### src/rtl/fp_pkg.sv
// Shared FP multiply-array constants and types.
// Used by the result serializer and the input distributor.
package fp_pkg;

  localparam int FP_W       = 32;
  localparam int FP_LANES   = 16;
  localparam int FP_LANE_W  = $clog2(FP_LANES);
  localparam int FP_NUM_RES = FP_LANES / 2;

  typedef logic [FP_LANE_W-1:0] lane_idx_t;

  typedef enum logic {
    S_IDLE = 1'b0,
    S_SEND = 1'b1
  } ser_state_t;

  // result_k (k = 1..FP_NUM_RES): A in lane 2k-2, B in lane 2k-1
  function automatic lane_idx_t lane_of_a(input int k);
    return lane_idx_t'(2 * k - 2);
  endfunction

  function automatic lane_idx_t lane_of_b(input int k);
    return lane_idx_t'(2 * k - 1);
  endfunction

  localparam lane_idx_t RES_FIRST_A = lane_of_a(1);
  localparam lane_idx_t RES_LAST_B  = lane_of_b(FP_NUM_RES);

endpackage

### src/rtl/fp_batch_slot.sv
// One batch of LANES products plus its accumulate tag.
// Load wins over clear; clear only drops tag and full flag.
module fp_batch_slot
  import fp_pkg::*;
#(
  parameter int DW    = FP_W,
  parameter int LANES = FP_LANES
) (
  input  logic                clk,
  input  logic                rst_n,
  input  logic                load,
  input  logic                clear,
  input  logic [DW*LANES-1:0] d_data,
  input  logic                d_tag,
  output logic [DW*LANES-1:0] q_data,
  output logic                q_tag,
  output logic                full
);

  logic [DW*LANES-1:0] data_q, data_d;
  logic                tag_q, tag_d;
  logic                full_q, full_d;

  always_comb begin
    data_d = data_q;
    tag_d  = tag_q;
    full_d = full_q;
    if (load) begin
      data_d = d_data;
      tag_d  = d_tag;
      full_d = 1'b1;
    end else if (clear) begin
      tag_d  = 1'b0;
      full_d = 1'b0;
    end
  end

  always_ff @(posedge clk or negedge rst_n) begin
    if (!rst_n) begin
      data_q <= '0;
      tag_q  <= 1'b0;
      full_q <= 1'b0;
    end else begin
      data_q <= data_d;
      tag_q  <= tag_d;
      full_q <= full_d;
    end
  end

  assign q_data = data_q;
  assign q_tag  = tag_q;
  assign full   = full_q;

endmodule

### src/rtl/fp_result_serializer.sv
// Parallel-to-serial return path of the FP multiply array.
// ACT slot streams one lane per handshake; PEND slot buffers the next batch.
module fp_result_serializer
  import fp_pkg::*;
#(
  parameter int DW    = FP_W,
  parameter int LANES = FP_LANES
) (
  input  logic                aclk,
  input  logic                aresetn,
  input  logic [DW*LANES-1:0] in_results,
  input  logic                in_capture,
  input  logic                in_acc_sign,
  output logic [DW-1:0]       out_data,
  output logic                out_valid,
  input  logic                out_ready,
  output logic                out_last,
  output logic                out_acc_sign,
  output logic                cap_ready,
  output logic                overflow
);

  localparam int CW = $clog2(LANES);
  localparam logic [CW-1:0] CNT_LAST = CW'(LANES - 1);

  ser_state_t state_q, state_d;
  logic [CW-1:0] cnt_q, cnt_d;
  logic [DW-1:0] out_data_q, out_data_d;
  logic          out_last_q, out_last_d;
  logic          overflow_q, overflow_d;

  logic                act_ld, act_clr, act_src_pend;
  logic                pend_ld, pend_clr;
  logic [DW*LANES-1:0] act_data, pend_data, act_d_data;
  logic                act_tag, pend_tag, act_d_tag;
  logic                act_full, pend_full;
  logic                hs, last_hs;

  logic [DW-1:0] act_w [LANES];

  for (genvar l = 0; l < LANES; l++) begin : g_lane
    assign act_w[l] = act_data[DW*l +: DW];
  end

  assign act_d_data = act_src_pend ? pend_data : in_results;
  assign act_d_tag  = act_src_pend ? pend_tag : in_acc_sign;

  fp_batch_slot #(.DW(DW), .LANES(LANES)) u_act (
    .clk    (aclk),
    .rst_n  (aresetn),
    .load   (act_ld),
    .clear  (act_clr),
    .d_data (act_d_data),
    .d_tag  (act_d_tag),
    .q_data (act_data),
    .q_tag  (act_tag),
    .full   (act_full)
  );

  fp_batch_slot #(.DW(DW), .LANES(LANES)) u_pend (
    .clk    (aclk),
    .rst_n  (aresetn),
    .load   (pend_ld),
    .clear  (pend_clr),
    .d_data (in_results),
    .d_tag  (in_acc_sign),
    .q_data (pend_data),
    .q_tag  (pend_tag),
    .full   (pend_full)
  );

  assign hs      = out_valid & out_ready;
  assign last_hs = hs & (cnt_q == CNT_LAST);

  always_comb begin
    state_d      = state_q;
    cnt_d        = cnt_q;
    out_data_d   = out_data_q;
    out_last_d   = out_last_q;
    overflow_d   = overflow_q;
    act_ld       = 1'b0;
    act_clr      = 1'b0;
    act_src_pend = 1'b0;
    pend_ld      = 1'b0;
    pend_clr     = 1'b0;
    unique case (state_q)
      S_IDLE: begin
        if (in_capture) begin
          act_ld     = 1'b1;
          state_d    = S_SEND;
          cnt_d      = '0;
          out_data_d = in_results[DW-1:0];
          out_last_d = 1'b0;
        end
      end
      S_SEND: begin
        if (last_hs) begin
          cnt_d      = '0;
          out_last_d = 1'b0;
          if (pend_full) begin
            // back-to-back batch: PEND refills from a same-cycle capture
            act_ld       = 1'b1;
            act_src_pend = 1'b1;
            out_data_d   = pend_data[DW-1:0];
            pend_ld      = in_capture;
            pend_clr     = ~in_capture;
          end else if (in_capture) begin
            act_ld     = 1'b1;
            out_data_d = in_results[DW-1:0];
          end else begin
            act_clr    = 1'b1;
            state_d    = S_IDLE;
            out_data_d = '0;
          end
        end else begin
          if (hs) begin
            cnt_d      = cnt_q + 1'b1;
            out_data_d = act_w[cnt_d];
            out_last_d = (cnt_d == CNT_LAST);
          end
          if (in_capture) begin
            if (pend_full) overflow_d = 1'b1;
            else           pend_ld    = 1'b1;
          end
        end
      end
      default: state_d = S_IDLE;
    endcase
  end

  always_ff @(posedge aclk or negedge aresetn) begin
    if (!aresetn) begin
      state_q    <= S_IDLE;
      cnt_q      <= '0;
      out_data_q <= '0;
      out_last_q <= 1'b0;
      overflow_q <= 1'b0;
    end else begin
      state_q    <= state_d;
      cnt_q      <= cnt_d;
      out_data_q <= out_data_d;
      out_last_q <= out_last_d;
      overflow_q <= overflow_d;
    end
  end

  assign out_data     = out_data_q;
  assign out_last     = out_last_q;
  assign out_valid    = (state_q == S_SEND) & act_full;
  assign out_acc_sign = act_tag;
  // gated so every output reads 0 while reset is held
  assign cap_ready    = aresetn & ~pend_full;
  assign overflow     = overflow_q;

endmodule

### config.mk
export PLATFORM = ihp-sg13g2
export DESIGN_NAME = fp_result_serializer
export DESIGN_NICKNAME = d
export VERILOG_FILES = /design/src/rtl/fp_pkg.sv /design/src/rtl/fp_batch_slot.sv /design/src/rtl/fp_result_serializer.sv
export SDC_FILE = /design/constraint.sdc
export NUM_CORES = 2
export LEC_CHECK = 0
export BUFFER_PORTS_ARGS = -buffer_cell sg13g2_buf_2
export CORE_ASPECT_RATIO = 2
export CORE_MARGIN = 20
export CORE_UTILIZATION = 55
export DETAILED_ROUTE_END_ITERATION = 12
export MAX_ROUTING_LAYER = Metal4
export PLACE_DENSITY_LB_ADDON = 0.2
export SLEW_MARGIN = 15
export SYNTH_ARGS = -nofsm -noshare
export SYNTH_HDL_FRONTEND = slang
export SYNTH_HIERARCHICAL = 1
export SYNTH_SLANG_ARGS = --single-unit
### constraint.sdc
create_clock -name aclk -period 4.3 [get_ports aclk]
set_input_delay 0.43 -clock aclk [delete_from_list [all_inputs] [get_ports aclk]]
set_output_delay 0.43 -clock aclk [all_outputs]
set_load 0.05 [all_outputs]
### ihp-sg13g2_excerpts/config.mk
# Excerpt of ihp-sg13g2/config.mk
# The design's config.mk overrides what is set with ?=.
export DONT_USE_CELLS += \
sg13g2_lgcp_1 \
sg13g2_sighold \
sg13g2_slgcp_1 \
sg13g2_dfrbp_2
export CORE_MARGIN ?= 17.5
export PLACE_DENSITY ?= 0.65
export MIN_ROUTING_LAYER    ?= Metal2
export MAX_ROUTING_LAYER    ?= Metal5
### ihp-sg13g2_excerpts/tech.lef
# Excerpt of ihp-sg13g2/lef/sg13g2_tech.lef
LAYER Metal2
  TYPE ROUTING ;
  DIRECTION VERTICAL ;
  PITCH 0.48 ;
  WIDTH 0.20 ;
END Metal2
LAYER Metal3
  TYPE ROUTING ;
  DIRECTION HORIZONTAL ;
  PITCH 0.42 ;
  WIDTH 0.20 ;
END Metal3
LAYER Metal4
  TYPE ROUTING ;
  DIRECTION VERTICAL ;
  PITCH 0.48 ;
  WIDTH 0.20 ;
END Metal4
LAYER Metal5
  TYPE ROUTING ;
  DIRECTION HORIZONTAL ;
  PITCH 0.42 ;
  WIDTH 0.20 ;
END Metal5
# Excerpt of ihp-sg13g2/lef/sg13g2_stdcell.lef
SITE CoreSite
  CLASS CORE ;
  SIZE 0.48 BY 3.78 ;
END CoreSite
### ihp-sg13g2_excerpts/setRC.tcl
# Excerpt of ihp-sg13g2/setRC.tcl
# kohm/um and pF/um, for estimates until the routed wires are extracted.
set_layer_rc -layer Metal2 -resistance 2.53519E-03 -capacitance 1.69121E-04
set_layer_rc -layer Metal3 -resistance 1.54329E-03 -capacitance 1.82832E-04
set_layer_rc -layer Metal4 -resistance 6.31424E-04 -capacitance 1.66454E-04
set_layer_rc -layer Metal5 -resistance 6.84051E-04 -capacitance 8.57431E-05
set_wire_rc -signal -resistance 2.07259E-03 -capacitance 1.73072E-04
set_wire_rc -clock -resistance 2.48603E-03 -capacitance 1.44812E-04
### ihp-sg13g2_excerpts/cells.lib
/* Excerpt of the cell library that the flow read, with its values unchanged. Cells: for some kinds
   of gate, the type with the most total area after synthesis. Some cells of the worst setup path
   after synthesis are included. Some of that path's arcs have their delay table, with only the
   index points near the path's slews and loads. Where several tables fit an arc's edges, the
   slowest sets its delay; tables that set no delay on this path are left out. The other tables are
   samples, cut to their first index points. Other cells, attributes and tables are omitted. */
/* ihp-sg13g2/lib/sg13g2_stdcell_typ_1p20V_25C.lib */
library (sg13g2_stdcell_typ_1p20V_25C) {
  delay_model : table_lookup;
  capacitive_load_unit (1,pf);
  leakage_power_unit : "1pW";
  time_unit : "1ns";
  voltage_unit : "1V";
  nom_temperature : 25;
  nom_voltage : 1.2;
  operating_conditions (sg13g2_stdcell_typ_1p20V_25C) {
    process : 1;
    temperature : 25;
    voltage : 1.2;
  }
  lu_table_template (TIMING_DELAY_7x7ds1) {
    variable_1 : input_net_transition;
    variable_2 : total_output_net_capacitance;
  }
  power_lut_template (passive_POWER_7x1ds1) {
    variable_1 : input_transition_time;
  }
  cell (sg13g2_a21oi_1) {
    area : 9.072;
    pin (Y) {
      direction : "output";
      function : "!((A1*A2)+B1)";
      timing () {
        related_pin : "B1";
        timing_sense : negative_unate;
        timing_type : combinational;
        when : "(A1 * !A2)";
        cell_rise (TIMING_DELAY_7x7ds1) {
          index_1 ("0.0186, 0.0966, 0.174");
          index_2 ("0.001, 0.0234");
          values ( \
            "0.0442518, 0.177882", \
            "0.0714742, 0.213119", \
            "0.0880628, 0.246723" \
          );
        }
      }
    }
    pin (A1) {
      direction : "input";
      capacitance : 0.00301392;
    }
    pin (A2) {
      direction : "input";
      capacitance : 0.00304949;
    }
    pin (B1) {
      direction : "input";
      capacitance : 0.00287829;
    }
  }
  cell (sg13g2_buf_16) {
    area : 45.36;
    cell_leakage_power : 1385.39;
    pin (X) {
      direction : "output";
      function : "A";
    }
    pin (A) {
      direction : "input";
      capacitance : 0.0170499;
    }
  }
  cell (sg13g2_buf_8) {
    area : 23.5872;
    pin (X) {
      direction : "output";
      function : "A";
      timing () {
        related_pin : "A";
        timing_sense : positive_unate;
        timing_type : combinational;
        cell_rise (TIMING_DELAY_7x7ds1) {
          index_1 ("0.0186, 0.0966, 0.174");
          index_2 ("0.001, 0.1872");
          values ( \
            "0.0558704, 0.128711", \
            "0.0936785, 0.167695", \
            "0.118276, 0.194256" \
          );
        }
      }
    }
    pin (A) {
      direction : "input";
      capacitance : 0.00856578;
    }
  }
  cell (sg13g2_dfrbpq_1) {
    area : 48.9888;
    cell_leakage_power : 510.516;
    pin (Q) {
      direction : "output";
      function : "IQ";
    }
    pin (CLK) {
      direction : "input";
      capacitance : 0.00276968;
      internal_power () {
        rise_power (passive_POWER_7x1ds1) {
          index_1 ("0.0186, 0.0966, 0.174");
          values ( \
            "0.0110468, 0.0106605, 0.0106869" \
          );
        }
      }
    }
    pin (D) {
      direction : "input";
      capacitance : 0.00141962;
    }
    pin (RESET_B) {
      direction : "input";
      capacitance : 0.00508666;
    }
    ff (IQ,IQN) {
      clear : "RESET_B'";
      clocked_on : "CLK";
      next_state : "D";
    }
  }
  cell (sg13g2_mux2_1) {
    area : 18.144;
    cell_leakage_power : 246.339;
    pin (X) {
      direction : "output";
      function : "(!S*A0)+(S*A1)";
      timing () {
        related_pin : "S";
        timing_sense : negative_unate;
        timing_type : combinational;
        when : "(A0 * !A1)";
        cell_fall (TIMING_DELAY_7x7ds1) {
          index_1 ("0.0186, 0.0966");
          index_2 ("0.001, 0.0234, 0.039");
          values ( \
            "0.138607, 0.204684, 0.240811", \
            "0.171992, 0.237997, 0.274246" \
          );
        }
      }
    }
    pin (A0) {
      direction : "input";
      capacitance : 0.00278055;
    }
    pin (A1) {
      direction : "input";
      capacitance : 0.00288461;
    }
    pin (S) {
      direction : "input";
      capacitance : 0.00505031;
    }
  }
  cell (sg13g2_nand3_1) {
    area : 9.072;
    pin (Y) {
      direction : "output";
      function : "!(A*B*C)";
      timing () {
        related_pin : "C";
        timing_sense : negative_unate;
        timing_type : combinational;
        cell_fall (TIMING_DELAY_7x7ds1) {
          index_1 ("0.0186, 0.0966, 0.174");
          index_2 ("0.001, 0.0234, 0.039");
          values ( \
            "0.0571511, 0.192513, 0.285443", \
            "0.0828929, 0.223763, 0.317191", \
            "0.099889, 0.250183, 0.344842" \
          );
        }
      }
    }
    pin (A) {
      direction : "input";
      capacitance : 0.00287977;
    }
    pin (B) {
      direction : "input";
      capacitance : 0.00300949;
    }
    pin (C) {
      direction : "input";
      capacitance : 0.00297917;
    }
  }
  cell (sg13g2_o21ai_1) {
    area : 9.072;
    cell_leakage_power : 126.64;
    pin (Y) {
      direction : "output";
      function : "!((A1+A2)*B1)";
    }
    pin (A1) {
      direction : "input";
      capacitance : 0.00337155;
    }
    pin (A2) {
      direction : "input";
      capacitance : 0.0033406;
    }
    pin (B1) {
      direction : "input";
      capacitance : 0.00320963;
    }
  }
}
### Use of the excerpt's cells after synthesis

Instances and area
* dfrbpq_1: count 1067, area 52271.0 sq um
* mux2_1: count 1615, area 29302.6 sq um
* buf_16: count 94, area 4263.8 sq um
* buf_8: count 91, area 2146.4 sq um
* o21ai_1: count 81, area 734.8 sq um
* a21oi_1: count 39, area 353.8 sq um
* nand3_1: count 10, area 90.7 sq um
* types not in the excerpt (29): count 537, area 7569.6 sq um
* total: count 3534, area 96732.8 sq um

### Slew, load and delay along the worst setup path after synthesis

No wires, ideal clock.

* kind: input -> register
* arrival at the input port: 0.4300 ns

Arcs
* nand3_1: timing arc C->Y, edge in and out rise->fall, input transition 0.0000 ns, fanout 1, load 0.0026 pF, cell delay 0.0604 ns
* buf_2: timing arc A->X, edge in and out fall->fall, input transition 0.0516 ns, fanout 3, load 0.0118 pF, cell delay 0.0910 ns
* nor2_2: timing arc B->Y, edge in and out fall->rise, input transition 0.0324 ns, fanout 1, load 0.0087 pF, cell delay 0.0590 ns
* buf_8: timing arc A->X, edge in and out rise->rise, input transition 0.0558 ns, fanout 7, load 0.0211 pF, cell delay 0.0818 ns
* and2_1: timing arc B->X, edge in and out rise->rise, input transition 0.0258 ns, fanout 1, load 0.0087 pF, cell delay 0.0974 ns
* buf_8: timing arc A->X, edge in and out rise->rise, input transition 0.0490 ns, fanout 5, load 0.0522 pF, cell delay 0.0908 ns
* buf_16: timing arc A->X, edge in and out rise->rise, input transition 0.0403 ns, fanout 8, load 0.0869 pF, cell delay 0.0835 ns
* buf_8: timing arc A->X, edge in and out rise->rise, input transition 0.0362 ns, fanout 10, load 0.0450 pF, cell delay 0.0817 ns
* nor2_1: timing arc B->Y, edge in and out rise->fall, input transition 0.0363 ns, fanout 1, load 0.0028 pF, cell delay 0.0314 ns
* a21oi_1: timing arc B1->Y, edge in and out fall->rise, input transition 0.0407 ns, fanout 1, load 0.0087 pF, cell delay 0.0988 ns
* buf_8: timing arc A->X, edge in and out rise->rise, input transition 0.1012 ns, fanout 2, load 0.0260 pF, cell delay 0.1051 ns
* buf_16: timing arc A->X, edge in and out rise->rise, input transition 0.0302 ns, fanout 10, load 0.1216 pF, cell delay 0.0855 ns
* buf_16: timing arc A->X, edge in and out rise->rise, input transition 0.0442 ns, fanout 10, load 0.1734 pF, cell delay 0.1027 ns
* buf_16: timing arc A->X, edge in and out rise->rise, input transition 0.0572 ns, fanout 10, load 0.0510 pF, cell delay 0.0846 ns
* mux2_1: timing arc S->X, edge in and out rise->fall, input transition 0.0283 ns, fanout 1, load 0.0014 pF, cell delay 0.1440 ns

* arrival: 1.7277 ns
* data required time: 4.1782 ns
* slack: 2.4505 ns

==> impl_metrics.py <==
metrics = {
    "timing": {
        "max_freq_mhz": 347,
        "slew_headroom_pct": 70.5,
        "worst_pin_slew_ns": 0.740,
        "rsz0062_at_grt": "no",
        "fin_crit_sh_pct": 66.9,
        "finalClockSkew_ns": 0.0254,
        "layout_min_cycle_time_ns": 2.88,
        "fin_setup_tns_ns": 0,
        "fin_hold_ws_ns": 0.191,
        "final-max-slew-violation-count": 0,
        "final-setup-viol-count": 0,
        "hold_viol_final": 0,
        "drv_fanout": 1,
    },
    "power_and_ir_drop": {
        "leakage_nw": 5090,
        "p_per_area_mw_per_mm2": 377,
        "finalPower_mw": 40.4,
        "vdd_drop_max_uv": 7530,
    },
    "synth": {
        "synth.net_count": 4045,
        "syn_inst": 3528,
        "synth_warnings": 5,
        "netlist_area_mm2": 0.0966,
        "syn_area_per_cell_um2": 27.4,
    },
    "worst_setup_path": {
        "critical_path.max_fanout": 8,
        "crit_required_ns": 4.59,
        "reg2reg_from": "cnt_q[2]",
        "crit_type": "reg -> reg",
        "reg2reg_depth": 10,
        "worst-r2r-setup-slack_ns": 1.42,
        "cp-end-kind": "register",
        "startpoint_type": "register",
        "r2r-end": "u_act/q_data[237]",
        "arrival_ns": 3.17,
    },
    "cts": {
        "clock-sinks": 1065,
        "cts_tree": "done",
        "clockBufferDepth": 4,
        "cts_setup_buffers": 0,
        "cts_root_buffer": "buf_16",
        "cts.repair.resized": 0,
        "cts_buffers": 183,
        "cts.htree.levels": 5,
        "ctsHoldBuffers": 0,
        "clkTransAtPathRegs_ns": 0.02,
        "insertion_delay_ns": 0.44,
    },
    "worst_hold_path": {
        "hold_path_startpoint": "in_results[228]",
        "holdPathEnd": "u_pend/q_data[228]",
        "hold_class": "in -> reg",
        "hold_depth": 2,
    },
    "floorplan": {
        "die_w_um": 336,
        "design.core.area_mm2": 0.174,
        "rows": 156,
        "num_io_pins": 554,
        "tap_cells": 0,
        "die_area_mm2": 0.213,
        "die_h_um": 633,
        "start_util_pct": 55.4,
    },
    "global_route": {
        "grt_pass1_wl_um": 308000,
        "grt_max_degree": 17,
        "antenna_found_initial": 5,
        "grt_use_total_pct": 18.2,
        "first_global_vias": 35600,
        "grt-ovfl-total": 0,
    },
    "layout": {
        "final_core_util_pct": 61.4,
        "layout.nets": 5059,
        "fillers": 8043,
        "drive_gt1_share_pct": 17.1,
        "synthToLayoutAreaGrowth_pct": 10.8,
    },
    "detailed_routing": {
        "dr.first_iter.drc_count": 1971,
        "vias_per_cell": 7.17,
        "dr_wl_metal3_um": 95600,
        "wl_per_cell_um": 48.0,
        "ant_nets": 0,
        "drt-total-wl_um": 218000,
        "wl_metal2_um": 115000,
        "wl_metal4_um": 7470,
        "dr_total_vias": 32600,
        "drc_errors": 0,
        "drtPass1Iterations": 5,
    },
    "flow_run": {
        "maxCapViolCount": 0,
    },
    "run_status": {
        "failed_checks": "fanout limit",
        "status": "complete, but fails checks",
    },
    "placed_design": {
        "io_buffers": 553,
        "place_congestion": 0.729,
        "dp_hpwl_um": 177000,
    },
}
-- per-stage QoR --
step / cells / setup slack [ns] / area [µm²]
6_report: 4550 / 1.42 / 107000
5_1_grt: 4550 / 1.19 / 107000
4_1_cts: 4548 / 1.41 / 107000
3_5_place_dp: 4357 / 1.22 / 98400
3_3_place_gp: 4357 / 1.26 / 98400
2_1_floorplan: 3528 / 2.45 / 96600
-- worst max-delay path by stage --
stage                        end      start  cells after the start
2_1_floorplan  u_act/q_data[162]  out_ready                     15
3_3_place_gp   u_act/q_data[131]  out_ready                     11
3_5_place_dp   u_act/q_data[359]  out_ready                     12
4_1_cts        u_act/q_data[237]   cnt_q[2]                     10
5_1_grt        u_act/q_data[114]   cnt_q[2]                     10
6_report       u_act/q_data[237]   cnt_q[2]                     10
-- per-layer routing --
metal	vias up	share of wire (%)	global-route usage (%)
Metal1	16000	-	-
Metal2	16000	53	32.5
Metal3	657	44	20.5
Metal4	0	3.4	0.883
Metal5	-	0	-
-- registers in the layout, indices dropped and copies added (netlist names) --
register       cells
u_act/full         1
u_act/q_data     510
u_pend/q_tag       1
u_pend/q_data    512
overflow           1
state_q            1
u_act/q_tag        1
cnt_q              4
u_pend/full        1
out_data          32
out_last           1
-- final cells by class --
cell class | count | area [µm²] | area share, %
inverter | 19 | 107 | 0.100
sequential | 1065 | 52200 | 48.8
multi-input combinational | 2167 | 37000 | 34.6
antenna | 2 | 10.9 | 0.0102
clock buffer | 190 | 8620 | 8.05
timing repair buffer | 1106 | 9120 | 8.52
clock inverter | 1 | 5.44 | 0.00509
-- power breakdown --
group | internal [mW] | switching [mW]
Clock | 6.43 | 3.16
Combinational | 4.73 | 4.02
Sequential | 20.2 | 1.84
Total | 31.4 | 9.01
-- critical path: stages (launching register included) --
cell      delay (ns)
dfrbpq_1        0.18
buf_1           0.17
buf_1           0.25
and4_1          0.24
nand2_2         0.13
a21oi_1         0.60
buf_4           0.36
buf_2           0.19
buf_1           0.24
buf_1           0.21
mux2_1          0.19
-- cell usage in the layout (no fill, tap or decap), types with 3 or more instances in the layout --
master and count:
mux2_1 1611, dfrbpq_1 1065, buf_2 568, buf_1 532, buf_16 190, mux4_1 84
o21ai_1 81, nor2_1 81, a22oi_1 50, nor3_1 43, a221oi_1 41, a21oi_1 39
nand2_1 31, nor2b_1 26, inv_1 18, nand2b_1 16, nand4_1 10, nand3_1 10
a21o_1 8, nor4_1 8, a21oi_2 6, and2_1 5, buf_4 4, or3_1 3
No activity file was read; power rests on OpenSTA's default activity.
